<file path="src/rtl/ctrl_cmd_arb.sv">
// DDR command-bus arbiter: grants one of REF/CAS/PRE/ACT per clock and registers it onto the bus.
// Enforces tRRD, tFAW (four-ACT rolling window) and the tRFC lockout that follows a refresh.
//
// state        | meaning
// ARB_RUN      | arbitrating normally, one grant per clock at most
// ARB_REF_LOCK | refresh in progress, no grants until rfc_cnt reaches 0
module ctrl_cmd_arb #(
    parameter int BANK_W = 4,
    parameter int ROW_W  = 17,
    parameter int COL_W  = 10,
    parameter int TRRD   = 4,
    parameter int TFAW   = 16,
    parameter int TRFC   = 32
) (
    input  logic              CK_t,
    input  logic              reset_n,
    input  logic              ref_req,
    output logic              ref_gnt,
    input  logic              pre_req,
    input  logic [BANK_W-1:0] pre_bank,
    output logic              pre_gnt,
    input  logic              act_req,
    input  logic [BANK_W-1:0] act_bank,
    input  logic [ROW_W-1:0]  act_row,
    output logic              act_gnt,
    input  logic              cas_req,
    input  logic [2:0]        cas_cmd,
    input  logic [BANK_W-1:0] cas_bank,
    input  logic [COL_W-1:0]  cas_col,
    output logic              cas_gnt,
    output logic              cmd_vld,
    output logic [2:0]        cmd_code,
    output logic [BANK_W-1:0] cmd_bank,
    output logic [ROW_W-1:0]  cmd_addr,
    output logic              cas_err,
    output logic              ref_busy
);

    localparam int T_MAX_A = (TRRD > TFAW) ? TRRD : TFAW;
    localparam int T_MAX   = (T_MAX_A > TRFC) ? T_MAX_A : TRFC;
    localparam int CW      = $clog2(T_MAX) + 1;

    localparam logic [2:0] CODE_NOP = 3'd0;
    localparam logic [2:0] CODE_ACT = 3'd1;
    localparam logic [2:0] CODE_PRE = 3'd6;
    localparam logic [2:0] CODE_REF = 3'd7;

    typedef enum logic {
        ARB_RUN      = 1'b0,
        ARB_REF_LOCK = 1'b1
    } arb_state_e;

    arb_state_e        state_q, state_d;
    logic [CW-1:0]     trrd_q, trrd_d;
    logic [CW-1:0]     rfc_q, rfc_d;
    logic [CW-1:0]     faw_q [4];
    logic [CW-1:0]     faw_d [4];

    logic              ref_gnt_q, ref_gnt_d;
    logic              pre_gnt_q, pre_gnt_d;
    logic              act_gnt_q, act_gnt_d;
    logic              cas_gnt_q, cas_gnt_d;
    logic              cmd_vld_q, cmd_vld_d;
    logic [2:0]        cmd_code_q, cmd_code_d;
    logic [BANK_W-1:0] cmd_bank_q, cmd_bank_d;
    logic [ROW_W-1:0]  cmd_addr_q, cmd_addr_d;
    logic              cas_err_q, cas_err_d;
    logic              ref_busy_q, ref_busy_d;

    logic              can_arb;
    logic              cas_cmd_ok;
    logic              faw_free;
    logic [1:0]        faw_sel;
    logic              ref_win, cas_win, pre_win, act_win;

    always_comb begin
        faw_free = 1'b0;
        faw_sel  = 2'd0;
        // Scan high to low so the last hit is the lowest free slot.
        for (int i = 3; i >= 0; i--) begin
            if (faw_q[i] == '0) begin
                faw_free = 1'b1;
                faw_sel  = 2'(i);
            end
        end
    end

    always_comb begin
        cas_cmd_ok = (cas_cmd >= 3'd2) && (cas_cmd <= 3'd5);
        // Lockout releases in the same cycle rfc_cnt hits zero.
        can_arb    = (state_q == ARB_RUN) || (rfc_q == '0);

        ref_win = can_arb && ref_req && !ref_gnt_q;
        cas_win = can_arb && !ref_win && cas_req && cas_cmd_ok && !cas_gnt_q;
        pre_win = can_arb && !ref_win && !cas_win && pre_req && !pre_gnt_q;
        act_win = can_arb && !ref_win && !cas_win && !pre_win && act_req && !act_gnt_q
                  && (trrd_q == '0) && faw_free;
    end

    always_comb begin
        state_d    = state_q;
        ref_gnt_d  = ref_win;
        cas_gnt_d  = cas_win;
        pre_gnt_d  = pre_win;
        act_gnt_d  = act_win;
        cmd_vld_d  = ref_win || cas_win || pre_win || act_win;
        cmd_code_d = CODE_NOP;
        cmd_bank_d = '0;
        cmd_addr_d = '0;
        cas_err_d  = cas_req && !cas_cmd_ok;

        trrd_d = (trrd_q != '0) ? trrd_q - 1'b1 : '0;
        rfc_d  = (rfc_q != '0) ? rfc_q - 1'b1 : '0;
        for (int i = 0; i < 4; i++) begin
            faw_d[i] = (faw_q[i] != '0) ? faw_q[i] - 1'b1 : '0;
        end

        if (ref_win) begin
            cmd_code_d = CODE_REF;
            rfc_d      = CW'(TRFC - 1);
            state_d    = ARB_REF_LOCK;
        end else if (cas_win) begin
            cmd_code_d = cas_cmd;
            cmd_bank_d = cas_bank;
            cmd_addr_d = ROW_W'(cas_col);
        end else if (pre_win) begin
            cmd_code_d = CODE_PRE;
            cmd_bank_d = pre_bank;
        end else if (act_win) begin
            cmd_code_d     = CODE_ACT;
            cmd_bank_d     = act_bank;
            cmd_addr_d     = act_row;
            trrd_d         = CW'(TRRD - 1);
            faw_d[faw_sel] = CW'(TFAW - 1);
        end

        if (!ref_win && (state_q == ARB_REF_LOCK) && (rfc_q == '0)) begin
            state_d = ARB_RUN;
        end

        ref_busy_d = (state_d == ARB_REF_LOCK);
    end

    always_ff @(posedge CK_t or negedge reset_n) begin
        if (!reset_n) begin
            state_q    <= ARB_RUN;
            trrd_q     <= '0;
            rfc_q      <= '0;
            for (int i = 0; i < 4; i++) begin
                faw_q[i] <= '0;
            end
            ref_gnt_q  <= 1'b0;
            pre_gnt_q  <= 1'b0;
            act_gnt_q  <= 1'b0;
            cas_gnt_q  <= 1'b0;
            cmd_vld_q  <= 1'b0;
            cmd_code_q <= CODE_NOP;
            cmd_bank_q <= '0;
            cmd_addr_q <= '0;
            cas_err_q  <= 1'b0;
            ref_busy_q <= 1'b0;
        end else begin
            state_q    <= state_d;
            trrd_q     <= trrd_d;
            rfc_q      <= rfc_d;
            for (int i = 0; i < 4; i++) begin
                faw_q[i] <= faw_d[i];
            end
            ref_gnt_q  <= ref_gnt_d;
            pre_gnt_q  <= pre_gnt_d;
            act_gnt_q  <= act_gnt_d;
            cas_gnt_q  <= cas_gnt_d;
            cmd_vld_q  <= cmd_vld_d;
            cmd_code_q <= cmd_code_d;
            cmd_bank_q <= cmd_bank_d;
            cmd_addr_q <= cmd_addr_d;
            cas_err_q  <= cas_err_d;
            ref_busy_q <= ref_busy_d;
        end
    end

    assign ref_gnt  = ref_gnt_q;
    assign pre_gnt  = pre_gnt_q;
    assign act_gnt  = act_gnt_q;
    assign cas_gnt  = cas_gnt_q;
    assign cmd_vld  = cmd_vld_q;
    assign cmd_code = cmd_code_q;
    assign cmd_bank = cmd_bank_q;
    assign cmd_addr = cmd_addr_q;
    assign cas_err  = cas_err_q;
    assign ref_busy = ref_busy_q;

endmodule

</file>
<file path="config.mk">
export PLATFORM = ihp-sg13g2
export DESIGN_NAME = ctrl_cmd_arb
export DESIGN_NICKNAME = d
export VERILOG_FILES = /design/src/rtl/ctrl_cmd_arb.sv
export SDC_FILE = /design/constraint.sdc
export NUM_CORES = 1
export LEC_CHECK = 0
export ABC_CLOCK_PERIOD_IN_PS = 2600
export BUFFER_PORTS_ARGS = -buffer_cell sg13g2_buf_4
export CAP_MARGIN = 20
export CORE_MARGIN = 25
export CORE_UTILIZATION = 35
export CTS_CLUSTER_SIZE = 6
export DETAILED_ROUTE_END_ITERATION = 7
export PLACE_DENSITY = 0.6
export SLEW_MARGIN = 20
export SYNTH_ARGS = -nofsm -noshare
export SYNTH_HDL_FRONTEND = slang
export SYNTH_SLANG_ARGS = --single-unit
</file>
<file path="constraint.sdc">
create_clock -name CK_t -period 2.6 [get_ports CK_t]
set_input_delay 0.26 -clock CK_t [delete_from_list [all_inputs] [get_ports CK_t]]
set_output_delay 0.26 -clock CK_t [all_outputs]
set_load 0.01 [all_outputs]
</file>
**Word level (Yosys, flattened, before mapping)**

Index checks and enable logic that the tools add are counted.

- Add/sub/neg operators: 6
- $lt $le $gt $ge: 4
- Mux-type cells: 39
- Bitwise logic cells: 5
- Reduce and logical (&&, ||, !) cells: 44

Operator list:

| operator | count |
|---|---|
| 24-bit 2-to-1 mux | 4 |
| 6-bit 2-to-1 mux | 12 |
| 17-bit 2-to-1 mux | 4 |
| 6-bit zero test | 6 |
| 6-bit nonzero test | 6 |
| 6-bit by 1-bit subtractor with 6-bit output (second input constant) | 6 |
| 1-bit logical AND | 19 |
| 4-bit 2-to-1 mux | 4 |
| 16-bit OR | 1 |
| 6-bit demux with 2-bit select | 1 |
| 3-bit 2-to-1 mux | 3 |
| 8-bit bitwise AND | 1 |
| 1-bit zero test | 8 |
| 2-bit 2-to-1 mux | 4 |
| 8-bit inverter | 1 |
| 1-bit 2-to-1 mux | 7 |
| 1-bit logical OR | 4 |
| 3-bit by 2-bit >= comparator with 1-bit output (second input constant) | 1 |
| 3-bit >= comparator (second input constant) | 1 |
| 3-bit <= comparator (second input constant) | 1 |
| 3-bit by 1-bit less-than comparator with 1-bit output (second input constant) | 1 |
| 2-bit inverter with 3-bit output | 1 |
| 2-bit nonzero test | 1 |
| 1-bit inverter | 1 |

- Register bits: 67
- Input port bits: 48
- Output and inout bits: 31
- Logic and storage cells: 114

**Logic depth before layout (Yosys ltp)**

Gate-level depths: netlist of the first run.

- Word-level depth: 23
- Depth in mapped cells: 9
- Gate-level depth less buffers: 6

**Worst setup path after synthesis of the first run**

No wires, ideal clock.

- Path kind: reg-to-reg
- From: reg rfc_q[1]
- To: reg cmd_addr_q[6] (netlist: cmd_addr[6])
- Setup time: 126 ps
- Arrival: 1,222 ps
- Data required time: 2,474 ps
- Path slack: 1,251 ps
- Cell stages (with the launch flop): 10
- Buffers on the path: 4
- Clock period less this slack: 1,349 ps
- Path through: dfrbpq_1 -> or3_1 -> buf_4 -> or3_1 -> buf_4 -> a221oi_1 -> buf_4 -> nand2_2 -> buf_8 -> o21ai_1

- Cells in the longest elaborated chain, start to end: 23

Ends and longest elaborated chain:

| element | line | source |
|---|---|---|
| from (decl) | 55 | `logic [CW-1:0] rfc_q, rfc_d;` |
| from (signal assigned) | 165 | `rfc_q <= rfc_d;` |
| 6-bit zero test (*) | 91 | `can_arb = (state_q == ARB_RUN) \|\| (rfc_q == '0);` |
| 1-bit logical OR (*) | 91 |  |
| 1-bit logical AND (2 in series) | 93 | `ref_win = can_arb && ref_req && !ref_gnt_q;` |
| 1-bit zero test | 94, 95, 96 |  |
| 1-bit logical AND | 94, 95, 96 |  |
| 1-bit logical AND (3 in series) | 94 | `cas_win = can_arb && !ref_win && cas_req && cas_cmd_ok && !cas_gnt_q;` |
| 1-bit zero test | 95, 96 |  |
| 1-bit logical AND | 95, 96 |  |
| 1-bit logical AND (2 in series) | 95 | `pre_win = can_arb && !ref_win && !cas_win && pre_req && !pre_gnt_q;` |
| 1-bit zero test | 96 | `act_win = can_arb && !ref_win && !cas_win && !pre_win && act_req && !act_gnt_q` |
| 1-bit logical AND (3 in series) | 96 |  |
| 1-bit logical AND (2 in series) | 97 | `&& (trrd_q == '0) && faw_free;` |
| 17-bit 2-to-1 mux | 129 | `end else if (act_win) begin` |
| 17-bit 2-to-1 mux | 126 | `end else if (pre_win) begin` |
| 17-bit 2-to-1 mux | 122 | `end else if (cas_win) begin` |
| 17-bit 2-to-1 mux (*) | 118 | `if (ref_win) begin` |
| net cmd_addr_d[6] | 66 | `logic [ROW_W-1:0] cmd_addr_q, cmd_addr_d;` |
| to (signal assigned) | 176 | `cmd_addr_q <= cmd_addr_d;` |
| to (decl) | 66 |  |

Mark *: on every way through the listed nets, which the timed path passes. The rest lies on a longest branch.
A chain may end at the register's enable or synchronous reset.

**Worst setup path in the final report of the first run**

- From: reg faw_q[12] in the netlist's numbering
- To: reg cmd_bank_q[1] (netlist: cmd_bank[1])

- Cells in the longest elaborated chain, start to end: 8

Ends and longest elaborated chain:

| element | line | source |
|---|---|---|
| from (decl) | 56 | `logic [CW-1:0] faw_q [4];` |
| from (signal, indexed assignment) | 167 | `faw_q[i] <= faw_d[i];` |
| 6-bit zero test | 81 | `if (faw_q[i] == '0) begin` |
| 1-bit 2-to-1 mux (2 in series) | 81 |  |
| 1-bit logical AND | 97 |  |
| 4-bit 2-to-1 mux | 129 |  |
| 4-bit 2-to-1 mux | 126 |  |
| 4-bit 2-to-1 mux | 122 |  |
| 4-bit 2-to-1 mux | 118 |  |
| net cmd_bank_d[1] | 65 | `logic [BANK_W-1:0] cmd_bank_q, cmd_bank_d;` |
| to (signal assigned) | 175 | `cmd_bank_q <= cmd_bank_d;` |
| to (decl) | 65 |  |

The timed path passes the listed nets, and every way through them passes these cells.

==> run_results.csv, run 1 <==
group,metric,value,unit
outcome,status,"finished, violations left",
outcome,violations,"max-fanout violations",
die,initial_utilization,36.81,%
global_routing,grt_max_degree,17,
detailed_routing,drc,0,
finish,area_delta_synth_final,30.52,%
detailed_routing,vias,2184,
global_routing,grt_use_total,4.801,%
cts,clkSlewWorstSetupHoldPaths,0.03,ns
cts,cts_root_buffer,"buf_4",
detailed_routing,wl_per_cell,25.95,um
synthesis,synth_comb_area_leader,"simple AND/OR/NAND/NOR gates",
power,power,3.206,mW
synthesis,synthMuxAreaShare,1.039,%
die,die_y,172.3,um
sta,maxSlewViolCount,0,
flow_run,drv_cap,0,
global_routing,grt_pass1_wl,15420,um
die,io_pins,79,
synthesis,synth-xor-area-share,2.494,%
cts,postCtsSetupBuffers,0,
cts,insertion_delay,0.33,ns
finish,final_cell_mix,"79 x buf_4, 67 x dfrbpq_1, 42 x o21ai_1",
power,max-vdd-ir-drop,0.006566,V
power,p_leak,508.9,nW
die,design.die.area,0.02970,mm^2
sta,max_slew_margin,79.59,%
cts,cts_hold_buf,0,
synthesis,ys_ff_latch,67,
sta,final-hold-violation-count,0,
placed_design,portBuffers,78,
setup_path,crit_path_end_kind,"flip-flop",
detailed_routing,ant_nets,0,
setup_path,cp_max_fo,8,
sta,rsz0062_at_grt,"false",
sta,setup_tns,0,ns
sta,max_freq,0.5600,GHz
synthesis,syn_inst,276,
sta,tightest_slew,0.5118,ns
sta,skew,0.003651,ns
synthesis,ys_seq_area_share,62.66,%
placed_design,dpl.hpwl,8175,um
finish,fin_util,48.04,%
hold_path,hold_class,"primary input to flip-flop",
die,rows,31,
die,die_w,172.3,um
synthesis,ys_warn_count,1,
finish,fillers,830,
placed_design,globalplace.congestion,0.5642,
synthesis,synth_compound_area_share,12.36,%
finish,antenna_cells,0,
sta,period_share,68.69,%
setup_path,worstPathRequired,2.79,ns
setup_path,cp_data_arrival_time,1.98,ns
detailed_routing,drt-initial-drc-count,104,
die,coreArea,0.01423,mm^2
synthesis,syn_area,0.005238,mm^2
cts,postCtsResizedCells,0,
setup_path,startpoint_type,"flip-flop",
cts,cts_buffers,17,
finish,nNetsFinal,427,
finish,multiInputGateArea,0.001715,mm^2
die,nWellTaps,0,
setup_path,crit_type,"flip-flop to flip-flop",
detailed_routing,first_pass_iters,4,
global_routing,antenna_found_initial,0,
global_routing,grt-ovfl-total,0,
cts,cts_buffer_depth,2,
synthesis,syn_avg_cell_area,18.98,um^2
cts,cts.sinks,67,
cts,cts_tree,"done",
cts,cts_max_level,4,
detailed_routing,drt-total-wl,10120,um
finish,drive_gt1_share,25.38,%
global_routing,grt_pass1_vias,2405,
sta,finalSetupViolCount,0,
finish,layout_commonest_cell,"buf_4",
sta,period_needed,1.786,ns
finish,seq_area,0.003282,mm^2
power,powerDensity,468.9,mW/mm^2
detailed_routing,via_per_inst,5.600,
synthesis,synth_cell_type_count,32,
sta,drv_fanout,1,
synthesis,syn_nets,324,
synthesis,synthSimpleGateAreaFrac,16.84,%
==> kinds of logic after synthesis <==
logic type	after synthesis
and+or+nand+nor	97
muxes	3
xor gates and xnor gates	9
buffers and inverters	33
AOI/OAI and AO/OA	67
DFF	67
==> worst paths after layout <==
kind | from | endpoint | slack [ns] | cells past startpoint
max in group asynchronous | reset_n | rfc_q[5]$_DFF_PN0_ | 1.74 | 4
max | faw_q[12]$_DFF_PN0_ | cmd_bank[1]$_DFF_PN0_ | 0.81 | 7
max reg2reg | faw_q[12]$_DFF_PN0_ | cmd_bank[1]$_DFF_PN0_ | 0.81 | 7
min | act_row[11] | cmd_addr[11]$_DFF_PN0_ | 0.08 | 2
min reg2reg | faw_q[23]$_DFF_PN0_ | faw_q[23]$_DFF_PN0_ | 0.28 | 1
min in group asynchronous | reset_n | faw_q[5]$_DFF_PN0_ | 0.14 | 1
==> flip-flops by register name, summed over array words and instances (netlist names) <==
register  count
act_gnt       1
cas_err       1
cas_gnt       1
cmd_addr     17
cmd_bank      4
cmd_code      3
cmd_vld       1
faw_q        24
pre_gnt       1
ref_busy      1
ref_gnt       1
rfc_q         6
trrd_q        6
==> layer usage <==
layer   GRT usage, %  wire length [um]  up-vias
Metal1             -                 -     1213
Metal2         10.42              5107      965
Metal3         8.909              4999        6
Metal4             0                13        0
Metal5             0                 0        -
==> cell usage after synthesis <==
| master | instances | area (um^2) |
|---|---|---|
| and3_1 | 1 | 12.70 |
| nand3b_1 | 1 | 12.70 |
| nor2b_1 | 6 | 54.43 |
| nand4_1 | 1 | 10.89 |
| a21oi_1 | 11 | 99.79 |
| nor4_1 | 4 | 43.55 |
| buf_8 | 1 | 23.59 |
| a22oi_1 | 9 | 97.64 |
| nand2_2 | 1 | 10.89 |
| dfrbpq_1 | 67 | 3282 |
| buf_1 | 4 | 29.03 |
| a221oi_1 | 3 | 43.55 |
| buf_4 | 3 | 43.55 |
| o21ai_1 | 42 | 381.0 |
| xor2_1 | 6 | 87.09 |
| or3_1 | 5 | 63.50 |
| buf_2 | 1 | 9.072 |
| nand2_1 | 24 | 174.2 |
| xnor2_1 | 3 | 43.55 |
| nand2b_1 | 8 | 72.58 |
| a21o_1 | 2 | 25.40 |
| mux2_1 | 3 | 54.43 |
| or2_1 | 2 | 18.14 |
| nor3_1 | 11 | 99.79 |
| and2_1 | 15 | 136.1 |
| inv_1 | 23 | 125.2 |
| nand3_1 | 4 | 36.29 |
| nor2_1 | 9 | 65.32 |
| or2_2 | 1 | 10.89 |
| inv_4 | 1 | 10.89 |
| or4_2 | 1 | 16.33 |
| or4_1 | 3 | 43.55 |
==> metrics by stage <==
step                std cells  setup WS (ns)  hold WS (ns)  instance area [um^2]
global placement          360         0.9156        0.2754                  6374
floorplan                 276          1.251        0.2628                  5238
CTS                       390         0.7969       0.06573                  6837
global route              390         0.6267       0.04546                  6837
detailed placement        360         0.8061        0.2760                  6374
finish                    390         0.8142       0.07997                  6837
==> critical path: stages, from the launching register on <==
cell,delay [ns]
dfrbpq_1,0.20
nor4_1,0.46
a22oi_1,0.24
a21oi_1,0.16
nand2_2,0.14
buf_1,0.16
buf_1,0.18
o21ai_1,0.11
==> power by group <==
group | internal [mW] | total, mW | switching, mW
Clock | 0.477 | 0.767 | 0.290
Combinational | 0.293 | 0.564 | 0.270
Sequential | 1.74 | 1.87 | 0.134
Total | 2.51 | 3.21 | 0.693
==> area by class of cell <==
| cell class | count | share of cell area [%] |
|---|---|---|
| inverters | 24 | 1.990 |
| clock inverters | 13 | 1.035 |
| clock buffers | 17 | 5.732 |
| repair buffers | 93 | 18.15 |
| multi-input cells | 176 | 25.08 |
| flip-flops and latches | 67 | 48.01 |
Note: power is estimated with default switching activity, not from simulation.
==> run 2: changes to the inputs <==
ABC_AREA = 1   (was unset)
ABC_CLOCK_PERIOD_IN_PS = 1750   (was 2600)
clock period = 1.75 ns   (was 2.6 ns; I/O delays follow)
==> run_results.csv, run 2 <==
group,metric,value,unit
outcome,status,"finished, violations left",
outcome,violations,"max-fanout violations",
global_routing,antenna_found_initial,0,
detailed_routing,drt-initial-drc-count,83,
power,max-vdd-ir-drop,0.009775,V
detailed_routing,wl_per_cell,23.00,um
setup_path,crit_family,"simple AND/OR/NAND/NOR gates",
synthesis,syn_area,0.005189,mm^2
detailed_routing,wirelength_metal2,4898,um
synthesis,ys_warn_count,1,
global_routing,grt_max_degree,17,
finish,layout_commonest_cell,"buf_4",
setup_path,slowest_delay,0.20,ns
synthesis,syn_avg_cell_area,17.13,um^2
sta,drv_fanout,1,
synthesis,ys_seq_area_share,63.25,%
finish,fin_cells,455,
finish,antenna_cells,0,
global_routing,grt_pass1_wl,16100,um
setup_path,endpoint,"cmd_addr[2]$_DFF_PN0_",
synthesis,synth_area_leaders,"dfrbpq_1 63%, nand2_1 9.1%, o21ai_1 6.1%",
die,io_pins,79,
detailed_routing,wl_metal3,5515,um
synthesis,synth_commonest_cells,"67 x dfrbpq_1, 65 x nand2_1, 51 x inv_1, 35 x o21ai_1, 17 x nor2_1",
detailed_routing,drc,0,
synthesis,synth_cell_type_count,22,
setup_path,reg2reg_from,"trrd_q[0]$_DFF_PN0_",
finish,top_register,"faw_q",
power,p_sw,1.080,mW
cts,cts_buffers,17,
die,die_y,171.8,um
die,initial_utilization,36.61,%
power,p_leak,482.2,nW
die,nWellTaps,0,
synthesis,ys_ff_latch,67,
cts,clkSlewWorstSetupHoldPaths,0.03,ns
detailed_routing,vias,2260,
power,internal_power,3.732,mW
detailed_routing,ant_nets,0,
power,combPwrFrac,20.4,%
detailed_routing,top_layer,"Metal4",
sta,rsz0062_at_grt,"false",
setup_path,startpoint_type,"flip-flop",
die,coreArea,0.01417,mm^2
sta,skew,0.004213,ns
synthesis,yosysTopAreaCell,"dfrbpq_1",
finish,area_delta_synth_final,41.08,%
placed_design,dp.cells,399,
global_routing,grt_pass1_vias,2417,
cts,cts.sinks,67,
finish,fillers,809,
finish,final_cell_mix,"80 x buf_4, 67 x dfrbpq_1, 65 x nand2_1",
sta,max_freq,0.6594,GHz
synthesis,syn_nets,351,
power,p_seq_share,55.7,%
synthesis,yosysMostFrequentCell,"dfrbpq_1",
die,rows,31,
sta,final-hold-violation-count,0,
cts,cts_max_level,4,
setup_path,cp-startpoint,"trrd_q[0]$_DFF_PN0_",
detailed_routing,first_pass_iters,4,
sta,maxSlewViolCount,0,
sta,period_share,86.65,%
placed_design,dpl_cell_area,0.006447,mm^2
setup_path,rr_worst_depth,13,
synthesis,yosysTopAreaCellShare,63.25,%
power,powerDensity,657.3,mW/mm^2
setup_path,cp_data_arrival_time,1.72,ns
cts,cts_tree,"done",
cts,insertion_delay,0.34,ns
flow_run,drv_cap,0,
sta,finalHoldWorstSlack,0.01373,ns
setup_path,worstPathRequired,1.95,ns
setup_path,cpMaxStageDelayCell,"dfrbpq_1",
power,clock_power_share,23.9,%
sta,period_needed,1.516,ns
setup_path,crit_path_end_kind,"flip-flop",
finish,stdcell_area,0.007321,mm^2
detailed_routing,via_per_inst,4.967,
cts,cts_root_buffer,"buf_4",
die,design.die.area,0.02950,mm^2
global_routing,grt_use_total,5.071,%
detailed_routing,wl_metal4,51,um
sta,finalSetupViolCount,0,
die,die_w,171.8,um
detailed_routing,drt-total-wl,10470,um
setup_path,worstPathCellList,"nor2_2 -> nand2b_1 -> nor2_1 -> inv_1 -> nor2_2 -> nand2_1 -> nor2_1 -> nand2_2 -> nor3_2 -> buf_4 -> buf_2 -> nand2_1 -> o21ai_1",
hold_path,hold_start,"act_row[2]",
finish,nNetsFinal,492,
sta,tightest_slew,0.2344,ns
setup_path,reg2reg_to,"cmd_addr[2]$_DFF_PN0_",
setup_path,crit_cells,13,
synthesis,syn_inst,303,
setup_path,critical_path_buf_inv_count,3,
finish,largest_reg_flops,24,
sta,max_slew_margin,90.65,%
hold_path,hold_class,"primary input to flip-flop",
setup_path,crit_type,"flip-flop to flip-flop",
synthesis,synthFlopType,"dfrbpq_1",
power,swShare,22.44,%
placed_design,portBuffers,78,
global_routing,grt-ovfl-total,0,
cts,cts_buffer_depth,2,
setup_path,rrSetupSlack,0.23,ns
placed_design,globalplace.congestion,0.5682,
finish,drive_gt1_share,24.40,%
placed_design,dpl.hpwl,8283,um
sta,setup_tns,0,ns
setup_path,cp_max_fo,8,
run 2: cell count changes in the layout (fill, tap and decap cells not counted), sizes merged, moves of 8 or more:
cell,previous run,this run
a22oi,9,0
buf,110,118
nand3,4,13
dlygate4sd3,0,24
inv,37,65
and2,15,0
nand2,25,66
nor2,9,24
run 2: power groups by stage:
stage | Combinational, mW | Sequential [mW] | Clock, mW
final | 0.982 | 2.68 | 1.15
after global routing | 1.10 | 2.71 | 1.24
after CTS | 0.988 | 2.68 | 1.17
after detailed placement | 0.944 | 2.71 | 0
after global placement | 0.933 | 2.69 | 0
after floorplan | 0.629 | 2.69 | 0
run 2: routing by layer:
layer,vias to the layer above,track usage [%]
Metal1,1291,-
Metal2,958,11.03
Metal3,11,9.369
Metal4,0,0
Metal5,-,0
run 2: logic make-up after synthesis:
logic type / Yosys count / synth area share, %
buffers and inverters: 55 / 6.084
DFF: 67 / 63.25
xor gates and xnor gates: 5 / 1.399
and+or+nand+nor: 131 / 21.19
AOI/OAI and AO/OA: 45 / 8.077
run 2: worst min-delay path, stage by stage:
cell and delay (ns):
buf_4 0.06, nand2_1 0.03, o21ai_1 0.05
run 2: worst min-delay path by stage:
stage	depth (start not counted)	to
2_1_floorplan	0	act_gnt$_DFF_PN0_
3_5_place_dp	2	rfc_q[5]$_DFF_PN0_
6_report	3	cmd_addr[2]$_DFF_PN0_
4_1_cts	3	cmd_addr[1]$_DFF_PN0_
5_1_grt	1	trrd_q[1]$_DFF_PN0_
3_3_place_gp	2	rfc_q[5]$_DFF_PN0_
run 2: repair_timing:
action,CTS,global route
setup endpoints to repair,0,7
hold buffers,21,3
hold endpoints to repair,15,3
resized for setup,0,1
setup buffers,0,2
run 2: area by class of cell:
class / count / area, um^2 / share of cell area (%)
Clock buffer: 17 / 391.9 / 5.353
Inverter: 52 / 284.9 / 3.891
Sequential cell: 67 / 3282 / 44.83
Timing Repair Buffer: 125 / 1700 / 23.22
Clock inverter: 13 / 70.76 / 0.9665
Multi-Input combinational cell: 181 / 1591 / 21.73
run 2: per-stage QoR:
| stage | power, mW | worst slack (ns) | util [%] |
|---|---|---|---|
| floorplan | 3.318 | 0.5211 | - |
| global route | 5.058 | 0.01439 | 51.65 |
| finish | 4.812 | 0.2336 | 51.65 |
| global placement | 3.628 | 0.2008 | 45.48 |
| CTS | 4.845 | 0.08923 | 51.16 |
| detailed placement | 3.651 | 0.1000 | 45.48 |
==> run 3: changes to the inputs <==
CORE_UTILIZATION = 53   (was 35)
PLACE_DENSITY = 0.85   (was 0.6)
SETUP_SLACK_MARGIN = 0.3   (was unset)
==> run_results.csv, run 3 (synthesis gave the netlist of run 2 again) <==
group,metric,value,unit
cts,cts_root_buffer,"buf_4",
setup_path,rr_worst_depth,10,
setup_path,reg2reg_from,"faw_q[1]$_DFF_PN0_",
die,coreArea,0.009299,mm^2
finish,nNetsFinal,512,
global_routing,grt_pass1_vias,2456,
sta,skew,0.005702,ns
outcome,status,"finished, violations left",
finish,layout_commonest_cell,"buf_4",
die,design.die.area,0.02219,mm^2
setup_path,cp_data_arrival_time,1.67,ns
outcome,violations,"max-fanout violations",
detailed_routing,first_pass_iters,4,
power,p_leak,184.8,nW
sta,rsz0062_at_grt,"true",
die,rows,25,
finish,fin_util,81.17,%
global_routing,grt-ovfl-total,0,
sta,maxSlewViolCount,0,
sta,setup_tns,0,ns
power,combPwrFrac,23.2,%
detailed_routing,ant_nets,0,
sta,max_slew_margin,88.87,%
flow_run,drv_cap,0,
global_routing,antenna_found_initial,0,
sta,max_freq,0.6820,GHz
cts,cts_max_level,4,
setup_path,cp_max_fo,4,
finish,fillers,326,
setup_path,startpoint_type,"flip-flop",
sta,finalSetupViolCount,0,
sta,period_needed,1.466,ns
hold_path,hold_depth,3,
die,nWellTaps,0,
placed_design,portBuffers,78,
sta,finalWorstSetupSlack,0.2838,ns
global_routing,grt_pass1_wl,16990,um
die,io_pins,79,
power,max-vdd-ir-drop,0.004834,V
power,clock_power_share,23.0,%
setup_path,endpoint,"faw_q[13]$_DFF_PN0_",
sta,final-hold-violation-count,0,
sta,tightest_slew,0.2790,ns
setup_path,worstPathRequired,1.96,ns
global_routing,grt_max_degree,17,
finish,final_cell_mix,"81 x buf_4, 65 x dfrbpq_1, 63 x inv_1, 63 x nand2_1, 36 x buf_1",
finish,antenna_cells,0,
power,swShare,24.10,%
detailed_routing,vias,2655,
power,internal_power,3.803,mW
finish,largest_reg_flops,24,
placed_design,dpl.hpwl,8421,um
die,die_w,149.0,um
placed_design,place_ws,0.1835,ns
hold_path,hold_class,"primary input to flip-flop",
setup_path,reg2reg_to,"faw_q[13]$_DFF_PN0_",
cts,insertion_delay,0.33,ns
setup_path,crit_path_end_kind,"flip-flop",
sta,period_share,83.78,%
die,initial_utilization,55.80,%
power,powerDensity,663.8,mW/mm^2
power,p_seq_share,53.8,%
cts,cts_tree,"done",
detailed_routing,drt-initial-drc-count,188,
global_routing,grt_use_total,7.197,%
detailed_routing,drt-total-wl,12950,um
power,p_sw,1.208,mW
setup_path,cp-startpoint,"faw_q[1]$_DFF_PN0_",
finish,area_delta_synth_final,45.45,%
detailed_routing,drc,0,
placed_design,globalplace.congestion,0.5841,
finish,drive_gt1_share,27.16,%
detailed_routing,wl_per_cell,27.27,um
die,die_y,149.0,um
cts,cts.sinks,67,
detailed_routing,via_per_inst,5.589,
setup_path,rrSetupSlack,0.28,ns
setup_path,crit_type,"flip-flop to flip-flop",
cts,cts_buffers,17,
cts,cts_buffer_depth,2,
cts,clkSlewWorstSetupHoldPaths,0.03,ns
sta,drv_fanout,1,
finish,top_register,"faw_q",
-- run 3: changes by cell type in the layout (fill, tap and decap cells not counted), moves of 3 or more --
cell    delta
buf_1     +15
buf_2      +3
buf_8      +3
nor2_1     -3
nor2_2     +3
-- run 3: power by group through the flow --
stage               logic (mW)  clock network [mW]  registers, mW
floorplan                0.629                   0           2.69
global placement         0.894                   0           2.69
detailed placement       0.929                   0           2.71
CTS                      0.967                1.16           2.69
global route              1.28                1.25           2.72
finish                    1.16                1.15           2.70
-- run 3: critical path, cell delays in order (launching register included) --
cell,delay [ns]
dfrbpq_1,0.19
nor2_2,0.09
nand3_1,0.20
nor3_2,0.19
buf_1,0.11
inv_1,0.06
nor2_1,0.09
o21ai_1,0.12
inv_1,0.07
nand3_1,0.17
nand2_1,0.06
-- run 3: per-layer routing --
| layer | up-vias | track usage [%] | wire, um |
|---|---|---|---|
| Metal3 | 95 | 11.48 | 5194 |
| Metal5 | - | 0 | 12 |
| Metal1 | 1335 | - | - |
| Metal4 | 2 | 0 | 543 |
| Metal2 | 1223 | 18.04 | 7199 |
-- run 3: how the worst min path moves through the flow --
stage | endpoint | startpoint
2_1_floorplan | act_gnt$_DFF_PN0_ | reset_n
3_3_place_gp | trrd_q[5]$_DFF_PN0_ | trrd_q[5]$_DFF_PN0_
3_5_place_dp | faw_q[23]$_DFF_PN0_ | faw_q[23]$_DFF_PN0_
4_1_cts | cmd_addr[6]$_DFF_PN0_ | act_row[6]
5_1_grt | cmd_addr[7]$_DFF_PN0_ | cas_col[7]
6_report | cmd_addr[7]$_DFF_PN0_ | cas_col[7]
-- run 3: cell type report --
type                       count  area (um^2)  area share (%)
sequential                    67         3286           43.53
timing repair buffer         145         1889           25.02
multi-input combinational    181         1624           21.51
clock buffer                  17        391.9           5.192
inverter                      52        286.7           3.798
clock inverter                13        70.76          0.9375
-- run 3: stage by stage --
stage	power (mW)	area [um^2]	hold WS [ns]	std cells
final	5.011	7548	0.02125	475
after global routing	5.239	7548	0.004466	475
after CTS	4.812	7073	0.001092	439
after detailed placement	3.637	6428	0.2883	397
after global placement	3.586	6428	0.2802	397
after floorplan	3.318	5189	0.2651	303
-- run 3: what timing repair did --
item,in CTS,in global routing
cloned,0,0
gates resized for setup,4,18
hold buffers,9,13
setup buffers,3,23
setup endpoints to repair,39,44
pin swaps,2,15
endpoints found under the hold margin,9,9
